This run uses the IHP SG13G2 PDK with a modified .lib file. The gates' delay, capacitance and power values were changed, so the results differ from those of the original IHP SG13G2. The other PDK files (.lef, .gds, wire RC) are unchanged.

--- src/rtl/fn_sw_sched_if.sv ---
// Request/operand/result bundle between client logic and the fn_sw_sched
// bit-serial scheduler.
interface fn_sw_sched_if #(
  parameter int W = 8
);
  logic         req0;
  logic         req1;
  logic [W-1:0] a0;
  logic [W-1:0] b0;
  logic [W-1:0] a1;
  logic [W-1:0] b1;
  logic         sel0;
  logic         sel1;
  logic         gnt0;
  logic         gnt1;
  logic [W-1:0] y;
  logic         y_vld;
  logic         y_id;
  logic         busy;

  modport master (
    output req0, req1, a0, b0, a1, b1, sel0, sel1,
    input  gnt0, gnt1, y, y_vld, y_id, busy
  );

  modport slave (
    input  req0, req1, a0, b0, a1, b1, sel0, sel1,
    output gnt0, gnt1, y, y_vld, y_id, busy
  );
endinterface

--- src/rtl/fn_sw_sched.sv ---
// Shares one 1-bit AND/XOR unit between two requesters, streaming operands LSB-first.
// Define FN_SW_SCHED_RR_EN for round-robin tie breaking; otherwise req0 wins ties.
module fn_sw_sched #(
  parameter int W = 8
) (
  input logic           clk,
  input logic           rst_n,
  fn_sw_sched_if.slave  bus
);
  localparam int CW = $clog2(W);
  localparam logic [CW-1:0] CNT_LAST = CW'(W - 1);

  typedef enum logic [1:0] {IDLE, RUN, DONE} state_t;

  state_t         state_q, state_d;
  logic [W-1:0]   a_q, a_d;
  logic [W-1:0]   b_q, b_d;
  logic           sel_q, sel_d;
  logic           id_q, id_d;
  logic [CW-1:0]  cnt_q, cnt_d;
  logic [W-2:0]   res_q, res_d;
  logic [W-1:0]   y_q, y_d;
  logic           y_id_q, y_id_d;
  logic           y_vld_q, y_vld_d;
  logic           gnt0_q, gnt0_d;
  logic           gnt1_q, gnt1_d;
  logic           busy_q, busy_d;
  logic           win1;
  logic           res_bit;
  logic [W-1:0]   word;

`ifdef FN_SW_SCHED_RR_EN
  logic           last_id_q, last_id_d;

  assign win1 = bus.req1 & (~bus.req0 | ~last_id_q);
`else
  assign win1 = bus.req1 & ~bus.req0;
`endif

  always_comb begin
    state_d   = state_q;
    a_d       = a_q;
    b_d       = b_q;
    sel_d     = sel_q;
    id_d      = id_q;
    cnt_d     = cnt_q;
    res_d     = res_q;
    y_d       = y_q;
    y_id_d    = y_id_q;
    y_vld_d   = 1'b0;
    gnt0_d    = 1'b0;
    gnt1_d    = 1'b0;
`ifdef FN_SW_SCHED_RR_EN
    last_id_d = last_id_q;
`endif
    res_bit   = sel_q ? (a_q[cnt_q] ^ b_q[cnt_q]) : (a_q[cnt_q] & b_q[cnt_q]);
    word      = {res_bit, res_q};

    case (state_q)
      IDLE: begin
        if (bus.req0 | bus.req1) begin
          a_d     = win1 ? bus.a1 : bus.a0;
          b_d     = win1 ? bus.b1 : bus.b0;
          sel_d   = win1 ? bus.sel1 : bus.sel0;
          id_d    = win1;
          gnt0_d  = ~win1;
          gnt1_d  = win1;
          cnt_d   = '0;
          state_d = RUN;
        end
      end
      RUN: begin
        // Result bits enter at the MSB so bit 0 lands at the LSB after W shifts.
        res_d = word[W-1:1];
        if (cnt_q == CNT_LAST) begin
          y_d     = word;
          y_id_d  = id_q;
          y_vld_d = 1'b1;
          state_d = DONE;
        end else begin
          cnt_d = cnt_q + CW'(1);
        end
      end
      DONE: begin
`ifdef FN_SW_SCHED_RR_EN
        last_id_d = y_id_q;
`endif
        state_d = IDLE;
      end
      default: state_d = IDLE;
    endcase

    busy_d = (state_d != IDLE);
  end

  always_ff @(posedge clk or negedge rst_n) begin
    if (!rst_n) begin
      state_q   <= IDLE;
      a_q       <= '0;
      b_q       <= '0;
      sel_q     <= 1'b0;
      id_q      <= 1'b0;
      cnt_q     <= '0;
      res_q     <= '0;
      y_q       <= '0;
      y_id_q    <= 1'b0;
      y_vld_q   <= 1'b0;
      gnt0_q    <= 1'b0;
      gnt1_q    <= 1'b0;
      busy_q    <= 1'b0;
`ifdef FN_SW_SCHED_RR_EN
      last_id_q <= 1'b1;
`endif
    end else begin
      state_q   <= state_d;
      a_q       <= a_d;
      b_q       <= b_d;
      sel_q     <= sel_d;
      id_q      <= id_d;
      cnt_q     <= cnt_d;
      res_q     <= res_d;
      y_q       <= y_d;
      y_id_q    <= y_id_d;
      y_vld_q   <= y_vld_d;
      gnt0_q    <= gnt0_d;
      gnt1_q    <= gnt1_d;
      busy_q    <= busy_d;
`ifdef FN_SW_SCHED_RR_EN
      last_id_q <= last_id_d;
`endif
    end
  end

  assign bus.gnt0  = gnt0_q;
  assign bus.gnt1  = gnt1_q;
  assign bus.y     = y_q;
  assign bus.y_vld = y_vld_q;
  assign bus.y_id  = y_id_q;
  assign bus.busy  = busy_q;
endmodule

--- src/flat_wrapper.sv ---
// flat-port wrapper written by rule: the top's interface ports become plain ports
module fn_sw_sched_flat 
#(
  parameter int W = 8
)
  (clk, rst_n, bus_req0, bus_req1, bus_a0, bus_b0, bus_a1, bus_b1, bus_sel0, bus_sel1, bus_gnt0, bus_gnt1, bus_y, bus_y_vld, bus_y_id, bus_busy);
  fn_sw_sched_if #(.W(W)) bus_i ();
  input logic clk;
  input logic rst_n;
  input wire logic [$bits(bus_i.req0)-1:0] bus_req0;
  input wire logic [$bits(bus_i.req1)-1:0] bus_req1;
  input wire logic [$bits(bus_i.a0)-1:0] bus_a0;
  input wire logic [$bits(bus_i.b0)-1:0] bus_b0;
  input wire logic [$bits(bus_i.a1)-1:0] bus_a1;
  input wire logic [$bits(bus_i.b1)-1:0] bus_b1;
  input wire logic [$bits(bus_i.sel0)-1:0] bus_sel0;
  input wire logic [$bits(bus_i.sel1)-1:0] bus_sel1;
  output wire logic [$bits(bus_i.gnt0)-1:0] bus_gnt0;
  output wire logic [$bits(bus_i.gnt1)-1:0] bus_gnt1;
  output wire logic [$bits(bus_i.y)-1:0] bus_y;
  output wire logic [$bits(bus_i.y_vld)-1:0] bus_y_vld;
  output wire logic [$bits(bus_i.y_id)-1:0] bus_y_id;
  output wire logic [$bits(bus_i.busy)-1:0] bus_busy;
  assign bus_i.req0 = bus_req0;
  assign bus_i.req1 = bus_req1;
  assign bus_i.a0 = bus_a0;
  assign bus_i.b0 = bus_b0;
  assign bus_i.a1 = bus_a1;
  assign bus_i.b1 = bus_b1;
  assign bus_i.sel0 = bus_sel0;
  assign bus_i.sel1 = bus_sel1;
  assign bus_gnt0 = bus_i.gnt0;
  assign bus_gnt1 = bus_i.gnt1;
  assign bus_y = bus_i.y;
  assign bus_y_vld = bus_i.y_vld;
  assign bus_y_id = bus_i.y_id;
  assign bus_busy = bus_i.busy;
  fn_sw_sched #(.W(W)) u_core (.clk(clk), .rst_n(rst_n), .bus(bus_i));
endmodule
--- config.mk ---
export PLATFORM = ihp-sg13g2
export DESIGN_NAME = fn_sw_sched_flat
export DESIGN_NICKNAME = d
export VERILOG_FILES = /design/src/rtl/fn_sw_sched_if.sv /design/src/rtl/fn_sw_sched.sv /design/src/flat_wrapper.sv
export SDC_FILE = /design/constraint.sdc
export NUM_CORES = 1
export LEC_CHECK = 0
export BUFFER_PORTS_ARGS = -buffer_cell sg13g2_buf_2
export CAP_MARGIN = 20
export CELL_PAD_IN_SITES_DETAIL_PLACEMENT = 1
export CELL_PAD_IN_SITES_GLOBAL_PLACEMENT = 2
export CORE_MARGIN = 18
export CORE_UTILIZATION = 34
export CTS_BUF_LIST = sg13g2_buf_2 sg13g2_buf_4 sg13g2_buf_8
export CTS_CLUSTER_SIZE = 7
export DETAILED_ROUTE_END_ITERATION = 12
export GPL_ROUTABILITY_DRIVEN = 0
export LIB_FILES = /design/modified/sg13g2_stdcell_typ_1p20V_25C.lib
export PLACE_DENSITY_LB_ADDON = 0.1
export SYNTH_ARGS = -nofsm -noshare
export SYNTH_HDL_FRONTEND = slang
export SYNTH_SLANG_ARGS = --single-unit
--- constraint.sdc ---
create_clock -name clk -period 0.8 [get_ports clk]
set_clock_uncertainty 0.05 [all_clocks]
set_input_delay 0.04 -clock clk [delete_from_list [all_inputs] [get_ports clk]]
set_output_delay 0.04 -clock clk [all_outputs]
set_load 0.05 [all_outputs]
--- ihp-sg13g2_excerpts/config.mk ---
# Excerpt of ihp-sg13g2/config.mk
# A value set with ?= is a default, which the design's own settings replace.
export DONT_USE_CELLS += \
sg13g2_lgcp_1 \
sg13g2_sighold \
sg13g2_slgcp_1 \
sg13g2_dfrbp_2
export CORE_MARGIN ?= 17.5
export PLACE_DENSITY ?= 0.65
export MIN_ROUTING_LAYER    ?= Metal2
export MAX_ROUTING_LAYER    ?= Metal5
--- ihp-sg13g2_excerpts/tech.lef ---
# Excerpt of ihp-sg13g2/lef/sg13g2_tech.lef
LAYER Metal2
  TYPE ROUTING ;
  DIRECTION VERTICAL ;
  PITCH 0.48 ;
  WIDTH 0.20 ;
END Metal2
LAYER Metal3
  TYPE ROUTING ;
  DIRECTION HORIZONTAL ;
  PITCH 0.42 ;
  WIDTH 0.20 ;
END Metal3
LAYER Metal4
  TYPE ROUTING ;
  DIRECTION VERTICAL ;
  PITCH 0.48 ;
  WIDTH 0.20 ;
END Metal4
LAYER Metal5
  TYPE ROUTING ;
  DIRECTION HORIZONTAL ;
  PITCH 0.42 ;
  WIDTH 0.20 ;
END Metal5
# Excerpt of ihp-sg13g2/lef/sg13g2_stdcell.lef
SITE CoreSite
  CLASS CORE ;
  SIZE 0.48 BY 3.78 ;
END CoreSite
--- ihp-sg13g2_excerpts/setRC.tcl ---
# Excerpt of ihp-sg13g2/setRC.tcl
# kohm/um and pF/um, for estimates until the routed wires are extracted.
set_layer_rc -layer Metal2 -resistance 2.53519E-03 -capacitance 1.69121E-04
set_layer_rc -layer Metal3 -resistance 1.54329E-03 -capacitance 1.82832E-04
set_layer_rc -layer Metal4 -resistance 6.31424E-04 -capacitance 1.66454E-04
set_layer_rc -layer Metal5 -resistance 6.84051E-04 -capacitance 8.57431E-05
set_wire_rc -signal -resistance 2.07259E-03 -capacitance 1.73072E-04
set_wire_rc -clock -resistance 2.48603E-03 -capacitance 1.44812E-04
--- ihp-sg13g2_excerpts/modified/cells.lib ---
/* Modified .lib (not the original IHP SG13G2 values) */
/* Excerpt of the modified library that the flow read. Cells: for some kinds of gate, the type with
   the most instances after synthesis of the first run. Some cells of the worst setup path after
   synthesis of the first run are included. Some of that path's arcs have their delay table, with
   only the index points near the path's slews and loads. Where several tables fit an arc's edges,
   the slowest sets its delay; tables that set no delay on this path are left out. Further tables
   are examples, with their first few index points only. Everything else is left out. */
/* /design/modified/sg13g2_stdcell_typ_1p20V_25C.lib (modified) */
library (sg13g2_stdcell_typ_1p20V_25C) {
  delay_model : table_lookup;
  capacitive_load_unit (1,pf);
  leakage_power_unit : "1pW";
  time_unit : "1ns";
  voltage_unit : "1V";
  nom_voltage : 1.2;
  power_lut_template (POWER_7x7ds1) {
    variable_1 : input_transition_time;
    variable_2 : total_output_net_capacitance;
  }
  lu_table_template (TIMING_DELAY_7x7ds1) {
    variable_1 : input_net_transition;
    variable_2 : total_output_net_capacitance;
  }
  power_lut_template (passive_POWER_7x1ds1) {
    variable_1 : input_transition_time;
  }
  cell (sg13g2_a21oi_1) {
    area : 9.072;
    cell_leakage_power : 125.925;
    pin (Y) {
      direction : "output";
      function : "!((A1*A2)+B1)";
      max_capacitance : 0.3;
      timing () {
        related_pin : "A1";
        timing_sense : negative_unate;
        timing_type : combinational;
        cell_rise (TIMING_DELAY_7x7ds1) {
          index_1 ("0.0186, 0.0966");
          index_2 ("0.001, 0.0234, 0.039");
          values ( \
            "0.0281461, 0.107222, 0.161242", \
            "0.0435887, 0.126697, 0.180971" \
          );
        }
      }
    }
    pin (A1) {
      direction : "input";
      capacitance : 0.00337559;
    }
    pin (A2) {
      direction : "input";
      capacitance : 0.00341543;
    }
    pin (B1) {
      direction : "input";
      capacitance : 0.00322368;
    }
  }
  cell (sg13g2_and2_1) {
    area : 9.072;
    cell_leakage_power : 246.322;
    pin (X) {
      direction : "output";
      function : "(A*B)";
      max_capacitance : 0.3;
      timing () {
        related_pin : "A";
        timing_sense : positive_unate;
        timing_type : combinational;
        cell_rise (TIMING_DELAY_7x7ds1) {
          index_1 ("0.0186, 0.0966");
          index_2 ("0.001, 0.0234, 0.039");
          values ( \
            "0.0331487, 0.067541, 0.0893925", \
            "0.0492436, 0.0841225, 0.105936" \
          );
        }
      }
    }
    pin (A) {
      direction : "input";
      capacitance : 0.00279682;
    }
    pin (B) {
      direction : "input";
      capacitance : 0.00278973;
    }
  }
  cell (sg13g2_buf_2) {
    area : 9.072;
    cell_leakage_power : 190.622;
    pin (X) {
      direction : "output";
      function : "A";
      max_capacitance : 0.6;
      timing () {
        related_pin : "A";
        timing_sense : positive_unate;
        timing_type : combinational;
        cell_fall (TIMING_DELAY_7x7ds1) {
          index_1 ("0.0186, 0.0966, 0.174");
          index_2 ("0.001, 0.0468");
          values ( \
            "0.0543325, 0.109086", \
            "0.0866225, 0.142533", \
            "0.107852, 0.165457" \
          );
        }
      }
    }
    pin (A) {
      direction : "input";
      capacitance : 0.00324788;
    }
  }
  cell (sg13g2_buf_4) {
    area : 14.5152;
    pin (X) {
      direction : "output";
      function : "A";
      max_capacitance : 1.2;
      timing () {
        related_pin : "A";
        timing_sense : positive_unate;
        timing_type : combinational;
        cell_rise (TIMING_DELAY_7x7ds1) {
          index_1 ("0.0186, 0.0966, 0.174");
          index_2 ("0.001, 0.0936");
          values ( \
            "0.0630678, 0.13036", \
            "0.10018, 0.168525", \
            "0.126441, 0.196987" \
          );
        }
      }
    }
    pin (A) {
      direction : "input";
      capacitance : 0.00459067;
    }
  }
  cell (sg13g2_dfrbpq_1) {
    area : 48.9888;
    cell_leakage_power : 975.086;
    pin (Q) {
      direction : "output";
      function : "IQ";
      max_capacitance : 0.3;
      timing () {
        related_pin : "CLK";
        timing_sense : non_unate;
        timing_type : rising_edge;
        cell_fall (TIMING_DELAY_7x7ds1) {
          index_1 ("0.0186, 0.0966");
          index_2 ("0.039, 0.0648, 0.108");
          values ( \
            "0.124303, 0.153438, 0.202191", \
            "0.143618, 0.172738, 0.221413" \
          );
        }
      }
    }
    pin (CLK) {
      direction : "input";
      capacitance : 0.00365598;
      internal_power () {
        rise_power (passive_POWER_7x1ds1) {
          index_1 ("0.0186, 0.0966");
          values ( \
            "0.0131457, 0.012686" \
          );
        }
      }
    }
    pin (D) {
      direction : "input";
      capacitance : 0.0018739;
    }
    pin (RESET_B) {
      direction : "input";
      capacitance : 0.00671439;
    }
    ff (IQ,IQN) {
      clear : "RESET_B'";
      clocked_on : "CLK";
      next_state : "D";
    }
  }
  cell (sg13g2_inv_1) {
    area : 5.4432;
    cell_leakage_power : 85.0543;
    pin (Y) {
      direction : "output";
      function : "!(A)";
      max_capacitance : 0.3;
      timing () {
        related_pin : "A";
        timing_sense : negative_unate;
        timing_type : combinational;
        cell_rise (TIMING_DELAY_7x7ds1) {
          index_1 ("0.0186, 0.0966");
          index_2 ("0.001, 0.0234");
          values ( \
            "0.0129558, 0.053485", \
            "0.025095, 0.0802488" \
          );
        }
      }
    }
    pin (A) {
      direction : "input";
      capacitance : 0.00278143;
    }
  }
  cell (sg13g2_mux2_1) {
    area : 18.144;
    cell_leakage_power : 374.435;
    pin (X) {
      direction : "output";
      function : "(!S*A0)+(S*A1)";
      max_capacitance : 0.3;
      timing () {
        related_pin : "S";
        timing_sense : negative_unate;
        timing_type : combinational;
        when : "(A0 * !A1)";
        cell_fall (TIMING_DELAY_7x7ds1) {
          index_1 ("0.0186, 0.0966");
          index_2 ("0.001, 0.0234, 0.039");
          values ( \
            "0.0679174, 0.100295, 0.117997", \
            "0.0842761, 0.116619, 0.134381" \
          );
        }
      }
      internal_power () {
        related_pin : "S";
        rise_power (POWER_7x7ds1) {
          index_1 ("0.0186, 0.0966");
          index_2 ("0.001, 0.0234, 0.039");
          values ( \
            "0.0126167, 0.0131457, 0.013184", \
            "0.0124897, 0.012992, 0.0130731" \
          );
        }
      }
    }
    pin (A0) {
      direction : "input";
      capacitance : 0.00308641;
    }
    pin (A1) {
      direction : "input";
      capacitance : 0.00320192;
    }
    pin (S) {
      direction : "input";
      capacitance : 0.00560584;
    }
  }
  cell (sg13g2_nand2_1) {
    area : 7.2576;
    cell_leakage_power : 83.683;
    pin (Y) {
      direction : "output";
      function : "!(A*B)";
      max_capacitance : 0.3;
    }
    pin (A) {
      direction : "input";
      capacitance : 0.0026262;
    }
    pin (B) {
      direction : "input";
      capacitance : 0.00271009;
    }
  }
  cell (sg13g2_nand2b_1) {
    area : 9.072;
    pin (Y) {
      direction : "output";
      function : "!(!A_N*B)";
      max_capacitance : 0.3;
      timing () {
        related_pin : "A_N";
        timing_sense : positive_unate;
        timing_type : combinational;
        cell_fall (TIMING_DELAY_7x7ds1) {
          index_1 ("0.0186, 0.0966");
          index_2 ("0.001, 0.0234, 0.039");
          values ( \
            "0.0388432, 0.0983853, 0.138114", \
            "0.058812, 0.118722, 0.158546" \
          );
        }
      }
    }
    pin (A_N) {
      direction : "input";
      capacitance : 0.00204038;
    }
    pin (B) {
      direction : "input";
      capacitance : 0.00275309;
    }
  }
  cell (sg13g2_nor2_1) {
    area : 7.2576;
    pin (Y) {
      direction : "output";
      function : "!(A+B)";
      max_capacitance : 0.3;
      timing () {
        related_pin : "A";
        timing_sense : negative_unate;
        timing_type : combinational;
        cell_rise (TIMING_DELAY_7x7ds1) {
          index_1 ("0.0186, 0.0966");
          index_2 ("0.001, 0.0234");
          values ( \
            "0.0247493, 0.102021", \
            "0.0387103, 0.120384" \
          );
        }
      }
    }
    pin (A) {
      direction : "input";
      capacitance : 0.00374004;
    }
    pin (B) {
      direction : "input";
      capacitance : 0.00359044;
    }
  }
  cell (sg13g2_nor2b_1) {
    area : 9.072;
    cell_leakage_power : 144.586;
    pin (Y) {
      direction : "output";
      function : "!(A+!B_N)";
      max_capacitance : 0.3;
    }
    pin (A) {
      direction : "input";
      capacitance : 0.00359588;
    }
    pin (B_N) {
      direction : "input";
      capacitance : 0.00278709;
    }
  }
  cell (sg13g2_o21ai_1) {
    area : 9.072;
    cell_leakage_power : 200.091;
    pin (Y) {
      direction : "output";
      function : "!((A1+A2)*B1)";
      max_capacitance : 0.3;
      timing () {
        related_pin : "A1";
        timing_sense : negative_unate;
        timing_type : combinational;
        cell_rise (TIMING_DELAY_7x7ds1) {
          index_1 ("0.0186, 0.0966, 0.174");
          index_2 ("0.001, 0.0234");
          values ( \
            "0.0387681, 0.129704", \
            "0.055302, 0.148499", \
            "0.0660527, 0.164584" \
          );
        }
      }
      internal_power () {
        related_pin : "B1";
        rise_power (POWER_7x7ds1) {
          index_1 ("0.0186, 0.0966");
          index_2 ("0.001, 0.0234");
          values ( \
            "0.00233029, 0.00303695", \
            "0.00211926, 0.00271218" \
          );
        }
      }
    }
    pin (A1) {
      direction : "input";
      capacitance : 0.00340527;
    }
    pin (A2) {
      direction : "input";
      capacitance : 0.00337401;
    }
    pin (B1) {
      direction : "input";
      capacitance : 0.00324173;
    }
  }
  cell (sg13g2_xnor2_1) {
    area : 14.5152;
    cell_leakage_power : 348.633;
    pin (Y) {
      direction : "output";
      function : "!(A^B)";
      max_capacitance : 0.3;
      timing () {
        related_pin : "A";
        timing_sense : non_unate;
        timing_type : combinational;
        cell_rise (TIMING_DELAY_7x7ds1) {
          index_1 ("0.0186, 0.0966, 0.174");
          index_2 ("0.001, 0.0234");
          values ( \
            "0.0391652, 0.134219", \
            "0.0589952, 0.15738", \
            "0.071314, 0.177384" \
          );
        }
      }
    }
    pin (A) {
      direction : "input";
      capacitance : 0.00612775;
    }
    pin (B) {
      direction : "input";
      capacitance : 0.00554626;
    }
  }
}
Results with the modified .lib:
Word-level counts from Yosys, hierarchy flattened. Index checks and enable logic that the tools add are counted.

Register bits after elaboration: 43. Latch bits: 0. Memory bits (writable): 0. ROM bits: 0. Input port bits: 38. Output and inout port bits: 13. Word-level logic and storage cells: 51. Memories: 0.

$add $sub $neg: 1. $mul: 0. Divide/modulo/power cells: 0. Magnitude comparators: 1. Equality and inequality tests: 4. Shifts and indexed selects: 0. Mux-type cells: 20. Bitwise operators: 6. Reductions and logical operators: 6.

Operators with widths (number): $mux 8 (2); $mux 1 (10); $bmux 1 s3 (2); $mux 3 (2); $pmux 3 s2 (1); $lt 3x4->1 const B (1); $mux 2 (2); $pmux 2 s2 (1); $reduce_and 2->1 (2); $reduce_bool 2->1 (2); $add 3x1->3 const B (1); $eq 3x3->1 const B (1); $reduce_and 3->1 (1); $and 1x1->1 (2); $eq 2x1->1 const B (1); $logic_not 2->1 (1); $ne 2x1->1 const B (1); $ne 2x2->1 const B (1); $not 1->1 (2); $or 1x1->1 (1); $xor 1x1->1 (1).

Longest topological paths before layout. Gate-level depths: netlist of the first run.

Depth after elaboration: 5. Gate-level depth with buffers: 6. Gate-level depth less buffers: 5.

Least setup slack after synthesis of the first run. OpenSTA, ideal clock, no wires.

Kind: register -> register. Start: register u_core.state_q[1]. End: register u_core.y_q[0], in the netlist u_core.bus.y[0]. Setup time: 59 ps. Data arrival time: 532 ps. Required time: 691 ps. Slack: 159 ps. Cell stages (with the launch flop): 6. Buffers on the path: 2. Period minus slack after synthesis: 641 ps. Cell sequence: dfrbpq_1 -> nand2b_1 -> buf_2 -> nor2_1 -> buf_4 -> mux2_1.

Longest elaborated chain between the ends: 2.

RTL lines: from (decl) (RTL line fn_sw_sched.sv:15) `state_t state_q, state_d;`; from (signal assigned) (RTL line fn_sw_sched.sv:115) `state_q <= state_d;`; $eq 2x1->1 (RTL line fn_sw_sched.sv:59) `case (state_q)`; $reduce_and 2->1 (no source line); to (signal assigned) (RTL line fn_sw_sched.sv:122) `y_q <= y_d;`; to (decl) (RTL line fn_sw_sched.sv:22) `logic [W-1:0] y_q, y_d;`.

No other way between the ends. A chain may end at the register's enable or synchronous reset.

Worst setup path after layout of the first run.
Start: input bus_req0. End: register u_core.a_q[4].

Longest elaborated chain between the ends: 3. Elaborated cells on any way between the ends: 5. Those cells by class: 1 x mux; 3 x bitwise; 1 x reduce/logical.

RTL lines: from (decl) (RTL line flat_wrapper.sv:10) `input wire logic [$bits(bus_i.req0)-1:0] bus_req0;`; $not 1->1 (RTL line fn_sw_sched.sv:37) `assign win1 = bus.req1 & ~bus.req0;`; $and 1x1->1 (RTL line fn_sw_sched.sv:37); $mux 8 (RTL line fn_sw_sched.sv:62) `a_d = win1 ? bus.a1 : bus.a0;`; to (signal assigned) (RTL line fn_sw_sched.sv:99) `a_q <= '0;`; to (signal assigned) (RTL line fn_sw_sched.sv:116) `a_q <= a_d;`; to (decl) (RTL line fn_sw_sched.sv:16) `logic [W-1:0] a_q, a_d;`.

Several ways; a longest one is shown, not always the timed one.

The excerpt's cells in the synthesized netlist of the first run.
Cells by type: dfrbpq_1 (number 42, area of all instances 2057.5 sq um); o21ai_1 (number 23, area of all instances 208.7 sq um); nand2_1 (number 23, area of all instances 166.9 sq um); a21oi_1 (number 18, area of all instances 163.3 sq um); nor2b_1 (number 18, area of all instances 163.3 sq um); mux2_1 (number 17, area of all instances 308.4 sq um); buf_2 (number 9, area of all instances 81.6 sq um); nor2_1 (number 3, area of all instances 21.8 sq um); inv_1 (number 3, area of all instances 16.3 sq um); buf_4 (number 1, area of all instances 14.5 sq um); xnor2_1 (number 1, area of all instances 14.5 sq um); and2_1 (number 1, area of all instances 9.1 sq um); nand2b_1 (number 1, area of all instances 9.1 sq um); types not in the excerpt (7) (number 14, area of all instances 286.7 sq um); all cells (number 174, area of all instances 3521.8 sq um).

Slew, load and delay along the worst setup path after synthesis of the first run. OpenSTA, ideal clock, no wires.

Kind: register -> register. Launch clock arrival: 0.0000 ns.

Arcs: dfrbpq_1 (pins CLK->Q, edge in and out rise->fall, slew at the input 0.0000 ns, fanout 3, load capacitance 0.0555 pF, arc delay 0.1384 ns, output arrival 0.1384 ns); nand2b_1 (pins A_N->Y, edge in and out fall->fall, slew at the input 0.0889 ns, fanout 1, load capacitance 0.0032 pF, arc delay 0.0627 ns, output arrival 0.2010 ns); buf_2 (pins A->X, edge in and out fall->fall, slew at the input 0.0224 ns, fanout 7, load capacitance 0.0224 pF, arc delay 0.0815 ns, output arrival 0.2826 ns); nor2_1 (pins A->Y, edge in and out fall->rise, slew at the input 0.0416 ns, fanout 2, load capacitance 0.0085 pF, arc delay 0.0551 ns, output arrival 0.3376 ns); buf_4 (pins A->X, edge in and out rise->rise, slew at the input 0.0542 ns, fanout 10, load capacitance 0.0505 pF, arc delay 0.1162 ns, output arrival 0.4539 ns); mux2_1 (pins S->X, edge in and out rise->fall, slew at the input 0.0596 ns, fanout 1, load capacitance 0.0019 pF, arc delay 0.0778 ns, output arrival 0.5316 ns).

Data arrival time: 0.5316 ns. Required time: 0.6906 ns. Slack: 0.1590 ns.

Results with the modified .lib:
==> flow_summary.ini, run 1 <==
[timing]
setup_viol = 0
maxSlewViolCount = 0
timing.fmax_ghz = 1.332
drv_fanout = 0
worst_slew_pin_slew_ns = 0.2387
rsz0062_at_grt = false
slew_headroom_pct = 90.48
fin_setup_tns_ns = 0
post-route-min-period_ns = 0.7509
hold_viol_final = 0
fin_crit_sh_pct = 93.86

[hold_path]
hold_start = u_core.b_q[7]
min_to = u_core.b_q[7]
whs_path_depth = 2
min_path_type = reg2reg

[cts]
clock_sinks = 42
insertion_delay_ns = 0.21
cts_buffers = 9
cts_setup_buffers = 0
htreeDepth = 3
root_buffer = buf_4
cts_tree = built
cts_max_path_buffers = 2
clk_pin_slew_ns = 0.04

[flow_run]
max_cap_viol_count = 0

[power]
p_leak_nw = 552.9
swShare_pct = 24.15
internal-power_mw = 6.972
vdd_ir_drop_max_mv = 9.085
power_density_nw_per_um2 = 1903
p_switching_mw = 2.221
power.total_mw = 9.193
pwr-share-seq_pct = 56.6
p_comb_share_pct = 31.0
clockPowerShare_pct = 12.4

[floorplan]
taps = 0
rows = 26
die_w_um = 137.8
die-area_um2 = 18980
start_util_pct = 35.38
ioPinCount = 51
core_area_um2 = 9954
die_h_um = 137.8

[setup_path]
crit_chain = buf_2 -> dlygate4sd3_1 -> nor2b_1 -> buf_1 -> nor2b_1 -> a21oi_1 -> o21ai_1
cp.required_ns = 0.90
max_stage_delay_ns = 0.34
critical_path_class = in2reg
slowest_stage = dlygate4sd3_1
r2r-end = u_core.bus.y[7]
ff2ff_setup_slack_ns = 0.11
worstPathMaxFanout = 6
reg2regPathDepth = 5
crit_arrival_ns = 0.85
cp-start-kind = input port
crit_path_end_kind = flop
r2r-start = u_core.cnt_q[2]
cpMostUsedCell = nor2b_1

[cells_and_area]
layout_common_cells = buf_2, dfrbpq_1, dlygate4sd3_1
nNetsFinal = 322
diodes = 0
final_util_pct = 48.52
final_layout_size_suffix_gt1_share_pct = 25.35
mostFrequentLayoutCell = buf_2
area_delta_synth_final_pct = 37.15

[grt]
grt_usage_pct = 5.349
antenna_found_initial = 0
grt_pass1_wl_um = 11360
globalRouteOverflowTotal = 0
first_global_vias = 1818
grt_max_degree = 9

[placement]
port_buffers = 50
dp_hpwl_um = 5336

[yosys]
synth_nets = 212
synth_seq_area_share_pct = 58.42
synth.distinct_cells = 20
avgSynthCellArea_um2 = 20.24
ys_ff_latch = 42
netlist_area_um2 = 3522
synthCells = 174
ys_warn_count = 1

[detailed_routing]
dr.pass1.iters = 4
drc_errors = 0
avgRoutedWirePerCell_um = 23.92
wirelength_um = 6888
via_per_inst = 5.382
ant_nets = 0
route.vias.total = 1550
initialDrtViolationCount = 55

[status]
outcome = complete, no violations
-- metrics by stage --
step	instance area, um^2	cells	hold slack (ns)	setup slack [ns]
floorplan	3522	174	0.03947	0.1590
detailed placement	4037	236	0.09277	0.07252
global route	4830	288	0.1086	0.008243
global placement	4037	236	0.09028	0.07670
CTS	4826	288	0.09900	0.01796
finish	4830	288	0.09603	0.04914
-- cell families after synthesis --
kind of cell | Yosys count | synth area share (%)
simple gates | 49 | 11.28
compound gates | 44 | 11.64
flops | 42 | 58.42
mux | 21 | 13.09
buf+inv | 16 | 4.740
xor+xnor | 2 | 0.8243
-- timing repair --
action                                 CTS  global route
hold buffers                            37             0
setup endpoints to repair                0             8
endpoints found under the hold margin   23             0
resized for setup                        0             2
-- layer usage --
| metal | GRT usage [%] | routed length [um] | part of all wire, % |
|---|---|---|---|
| Metal2 | 13.75 | 3883 | 56 |
| Metal3 | 8.257 | 2892 | 42 |
| Metal4 | 0.09785 | 111 | 1.6 |
| Metal5 | 0 | 0 | 0 |
-- power by group through the flow --
stage                     clock network [mW]  registers (mW)  logic [mW]
after floorplan                            0            5.49        1.92
after global placement                     0            5.24        2.69
after detailed placement                   0            5.27        2.77
after CTS                               1.18            5.23        2.89
after global routing                    1.26            5.30        3.10
final                                   1.14            5.20        2.85
-- Yosys cell counts (all sizes together) --
cell	number	area (um^2)
dfrbpq	42	2058
nand3	2	18.14
a21oi	18	163.3
o21ai	23	208.7
a21o	3	38.10
and2	1	9.072
mux2	17	308.4
nor2b	18	163.3
inv	3	16.33
buf	13	150.6
nor2	3	21.77
xor2	1	14.52
nand2b	1	9.072
xnor2	1	14.52
nand2	23	166.9
nor3	1	9.072
mux4	4	152.4
-- worst max-delay path by stage --
stage / from / end / depth (start not counted)
after global placement: bus_req0 / u_core.cnt_q[1] / 6
after CTS: bus_req0 / u_core.b_q[5] / 7
after floorplan: u_core.state_q[1] / u_core.bus.y[0] / 5
final: bus_req0 / u_core.a_q[4] / 7
after detailed placement: bus_req0 / u_core.cnt_q[1] / 6
after global routing: bus_req0 / u_core.a_q[4] / 7
-- registers in the layout (all words and copies together), names as in the netlist --
| name | count |
|---|---|
| u_core.cnt_q | 3 |
| u_core.id_q | 1 |
| u_core.res_q | 7 |
| u_core.state_q | 2 |
| u_core.bus.gnt0 | 1 |
| u_core.bus.busy | 1 |
| u_core.bus.gnt1 | 1 |
| u_core.bus.y | 8 |
| u_core.b_q | 8 |
| u_core.a_q | 8 |
| u_core.bus.y_id | 1 |
| u_core.sel_q | 1 |
-- critical path, delay by kind of cell --
kind	cells	cell delay, ns
and+or+nand+nor	2	0.17
buffers and inverters	3	0.55
AOI/OAI and AO/OA	2	0.07
-- cell type report --
type / instances / area (um^2)
Clock buffer: 15 / 185.1
Fill cell: 645 / 5124
Inverter: 3 / 16.33
Multi-Input combinational cell: 116 / 1297
Sequential cell: 42 / 2058
Timing Repair Buffer: 112 / 1274
Note: power is estimated with default switching activity, not from simulation.
==> run 2: changes to the inputs <==
ABC_CLOCK_PERIOD_IN_PS = 800   (was unset)
CORE_MARGIN = 35   (was 18)
Results with the modified .lib:
==> run 2 against run 1 <==
Effect of this change: utilization is 0.26 points higher; non-clock buffer count stayed put; die area rose by 55%; via count shrank 0.19%; combinational power grew 5%; worst hold slack lost 0.056 ns; fmax rose by 1.1%; sequential power about the same; setup slack gained 0.0080 ns; critical endpoint is now u_core.a_q[2]; largest cell class unchanged.
==> flow_summary.ini, run 2 (synthesis results as in run 1) <==
[status]
outcome = complete, no violations

[timing]
fin_crit_sh_pct = 92.86
rsz0062_at_grt = false
hold_viol_final = 0
fin_setup_tns_ns = 0
layout_setup_ws_ns = 0.05709
setup_viol = 0
post-route-min-period_ns = 0.7429
maxSlewViolCount = 0
timing.fmax_ghz = 1.346
worst_slew_pin_slew_ns = 0.2572
drv_fanout = 0
slew_headroom_pct = 89.74

[detailed_routing]
drc_errors = 0
wl_metal3_um = 3536
dr.pass1.iters = 4
metal4WireLength_um = 6
via_per_inst = 5.372
initialDrtViolationCount = 33
route.vias.total = 1547
wl_metal2_um = 4177
ant_nets = 0
wirelength_um = 7720
avgRoutedWirePerCell_um = 26.81

[cts]
root_buffer = buf_4
cts_tree = built
htreeDepth = 3
insertion_delay_ns = 0.21
clk_pin_slew_ns = 0.04
cts_max_path_buffers = 2
clock_sinks = 42
cts_setup_buffers = 0
cts_buffers = 9

[flow_run]
max_cap_viol_count = 0

[grt]
grt_usage_pct = 3.628
antenna_found_initial = 0
globalRouteOverflowTotal = 0
first_global_vias = 1789
grt_max_degree = 9
grt_pass1_wl_um = 11760

[setup_path]
cp.required_ns = 0.90
r2r-end = u_core.res_q[6]
ff2ff_setup_slack_ns = 0.11
crit_path_start = bus_a1[2]
critical_path_class = in2reg
crit_arrival_ns = 0.84
cp-start-kind = input port
worstPathMaxFanout = 1
reg2regPathDepth = 6
crit_path_end = u_core.a_q[2]
r2r-start = u_core.cnt_q[2]
crit_path_end_kind = flop

[cells_and_area]
nNetsFinal = 322
area_delta_synth_final_pct = 37.87
mostFrequentLayoutCell = buf_2
final_layout_size_suffix_gt1_share_pct = 26.04
layout_common_cells = buf_2, dfrbpq_1, dlygate4sd3_1
diodes = 0

[floorplan]
die_w_um = 171.8
ioPinCount = 51
rows = 26
core_area_um2 = 9954
die-area_um2 = 29510
die_h_um = 171.8
start_util_pct = 35.38
taps = 0

[placement]
place_ws_ns = 0.03648
dp_hpwl_um = 6089
port_buffers = 50

[power]
power_density_nw_per_um2 = 1916
p_leak_nw = 540.2
vdd_ir_drop_max_mv = 11.97

[hold_path]
min_path_type = in2reg
-- run 2: cell types whose count changed in the layout (fill, tap and decap cells not counted), sizes merged --
cell / before / now
dlygate4sd3: 37 / 36
buf: 90 / 91
-- run 2: worst min path at each step --
stage	from	endpoint	slack [ns]	depth (start not counted)
after floorplan	rst_n	u_core.a_q[0]	0.04	0
after global placement	u_core.b_q[1]	u_core.b_q[1]	0.09	2
after detailed placement	u_core.b_q[5]	u_core.b_q[5]	0.09	2
after CTS	bus_req1	u_core.a_q[6]	0.06	5
after global routing	bus_req0	u_core.bus.gnt1	0.05	4
final	bus_req0	u_core.bus.gnt1	0.04	4
-- run 2: metal layers --
| layer | track usage [%] | part of all wire (%) | vias to the layer above |
|---|---|---|---|
| Metal5 | 0 | 0 | - |
| Metal4 | 0 | 0.078 | 0 |
| Metal3 | 6.034 | 46 | 2 |
| Metal2 | 8.755 | 54 | 687 |
| Metal1 | - | - | 858 |
-- run 2: critical path: stages --
cell	delay [ns]
dlygate4sd3_1	0.31
buf_2	0.06
a21oi_1	0.04
dlygate4sd3_1	0.34
o21ai_1	0.05
-- run 2: final cells by class --
class / count / area (um^2)
Timing Repair Buffer: 112 / 1295
Sequential cell: 42 / 2058
Multi-Input combinational cell: 116 / 1301
Clock buffer: 15 / 185.1
Fill cell: 661 / 5098
Inverter: 3 / 16.33
-- run 2: stage by stage --
step           util (%)  instance area, um^2  total power [mW]  hold WS (ns)  std cells
6_report          48.78                 4855             9.302       0.04030        288
5_1_grt           48.78                 4855             9.744       0.04928        288
3_3_place_gp      40.90                 4072             8.036       0.09050        236
4_1_cts           48.74                 4852             9.405       0.05531        288
2_1_floorplan         -                 3522             7.412       0.03947        174
3_5_place_dp      40.98                 4079             8.113       0.09294        237
-- run 2: power breakdown --
| group | total [mW] | switching, mW | internal (mW) |
|---|---|---|---|
| registers | 5.17 | 0.328 | 4.84 |
| logic | 2.98 | 1.34 | 1.64 |
| clock network | 1.15 | 0.571 | 0.580 |
-- run 2: what timing repair did --
item,CTS,global route
gates resized for setup,0,1
hold buffers,36,0
hold endpoints to repair,22,0
endpoints found under the setup margin,0,4
==> run 3: changes to the inputs <==
CELL_PAD_IN_SITES_DETAIL_PLACEMENT = unset   (was 1)
CELL_PAD_IN_SITES_GLOBAL_PLACEMENT = unset   (was 2)
CORE_UTILIZATION = 49   (was 34)
PLACE_DENSITY = 0.79   (was unset)
PLACE_DENSITY_LB_ADDON = unset   (was 0.1)
Results with the modified .lib:
==> run 3 against run 2 <==
Effect of this change: cell count up 0.69%; via count up 5.0%; first-iteration DRC count rose to 3.5 times the previous value; utilization up 24 points; combinational power down 4%; global-route usage up 0.60 points; worst hold slack better by 0.057 ns.
==> flow_summary.ini, run 3 (synthesis results as in run 1) <==
[cts]
clock_sinks = 42
cts_tree = built
insertion_delay_ns = 0.21
cts_buffers = 9
root_buffer = buf_4
cts_max_path_buffers = 2
htreeDepth = 3
clk_pin_slew_ns = 0.04

[setup_path]
cp_num_cells = 7
crit_chain = dlygate4sd3_1 -> buf_2 -> o21ai_1 -> buf_2 -> buf_1 -> nand2_1 -> o21ai_1
worstPathMaxFanout = 6
path_delay_family = buffers and inverters
r2r-start = u_core.cnt_q[2]
r2r-end = u_core.bus.y[0]
crit_arrival_ns = 0.87
max_stage_delay_ns = 0.33
cp.required_ns = 0.90
critical_path_class = in2reg
reg2regPathDepth = 4
slowest_stage = dlygate4sd3_1
cp-start-kind = input port
ff2ff_setup_slack_ns = 0.12
cp_num_buf_inv = 4
crit_path_end_kind = flop

[floorplan]
die_w_um = 154.8
rows = 21
ioPinCount = 51
taps = 0
die-area_um2 = 23960
core_area_um2 = 6706
start_util_pct = 52.52
die_h_um = 154.8

[grt]
grt_usage_pct = 4.226
grt_max_degree = 9
first_global_vias = 1648
grt_pass1_wl_um = 11190
antenna_found_initial = 0
globalRouteOverflowTotal = 0

[timing]
post-route-min-period_ns = 0.7721
setup_viol = 0
maxSlewViolCount = 0
worst_slew_pin_slew_ns = 0.2444
timing.fmax_ghz = 1.295
fin_setup_tns_ns = 0
fin_crit_sh_pct = 96.51
drv_fanout = 0
rsz0062_at_grt = false
slew_headroom_pct = 90.25
hold_viol_final = 0

[detailed_routing]
drc_errors = 0
route.vias.total = 1625
dr.pass1.iters = 4
avgRoutedWirePerCell_um = 26.53
initialDrtViolationCount = 114
wirelength_um = 7695
via_per_inst = 5.603
ant_nets = 0

[power]
power_density_nw_per_um2 = 1905
p_leak_nw = 251.3
power.total_mw = 9.240
vdd_ir_drop_max_mv = 11.00

[hold_path]
whs_path_depth = 2
min_path_type = reg2reg
hold_start = u_core.b_q[1]
min_to = u_core.b_q[1]

[placement]
dp_hpwl_um = 5460
port_buffers = 50

[flow_run]
max_cap_viol_count = 0

[cells_and_area]
filler_cell_count = 269
mostFrequentLayoutCell = buf_2
layout_common_cells = buf_2, dfrbpq_1, dlygate4sd3_1
diodes = 0
nNetsFinal = 324
final_layout_size_suffix_gt1_share_pct = 24.48
area_delta_synth_final_pct = 37.71

[status]
outcome = complete, no violations
-- run 3: changes by cell type in the layout (fill, tap and decap cells not counted) --
cell,previous run,this run
buf_1,17,21
buf_2,61,60
buf_8,3,2
dlygate4sd3_1,36,37
nor2b_2,1,0
buf_4,10,9
nor2b_1,17,18
-- run 3: power by group --
group          switching [mW]  internal [mW]  total, mW
clock                   0.553          0.580       1.13
sequential              0.399           4.84       5.24
combinational            1.29           1.58       2.87
total                    2.24           7.00       9.24
-- run 3: worst max-delay path by stage --
stage          slack, ns         startpoint               to
2_1_floorplan       0.16  u_core.state_q[1]  u_core.bus.y[0]
3_3_place_gp        0.14    u_core.cnt_q[2]  u_core.bus.y[6]
3_5_place_dp        0.11    u_core.cnt_q[2]  u_core.bus.y[0]
4_1_cts             0.02           bus_req0    u_core.a_q[0]
5_1_grt            0.005           bus_req1     u_core.sel_q
6_report            0.03           bus_req1     u_core.sel_q
-- run 3: worst register-to-register path: stages (launching register included) --
cell	delay [ns]
dfrbpq_1	0.18
nand3_1	0.09
nor2_1	0.12
buf_8	0.11
mux2_1	0.08
-- run 3: cell type report --
type	count	area, um^2	area share [%]
flip-flops and latches	42	2058	42.42
multi-input cells	116	1297	26.75
repair buffers	114	1294	26.67
clock buffers	15	185.1	3.816
inverters	3	16.33	0.3367
-- run 3: routing by layer --
layer,vias to the layer above,GRT usage [%],wire length (um)
Metal1,864,-,-
Metal2,721,10.13,3958
Metal3,40,7.032,3578
Metal4,0,0.05505,158
Metal5,-,0,0
-- run 3: repair_timing --
item                       4_1_cts  5_1_grt
hold buffers                    37        0
setup endpoints to repair        0        7
hold endpoints to repair        20        0
resized for setup                0        3
setup buffers                    0        0
-- run 3: metrics by stage --
stage	util [%]	hold WS, ns	cell area, um^2	worst slack (ns)	instances
final	72.32	0.09771	4850	0.02789	290
after floorplan	-	0.03947	3522	0.1590	174
after detailed placement	60.47	0.09171	4055	0.1147	238
after global routing	72.32	0.1069	4850	0.004739	290
after CTS	72.24	0.09759	4844	0.02317	290
after global placement	60.47	0.09221	4055	0.1362	238
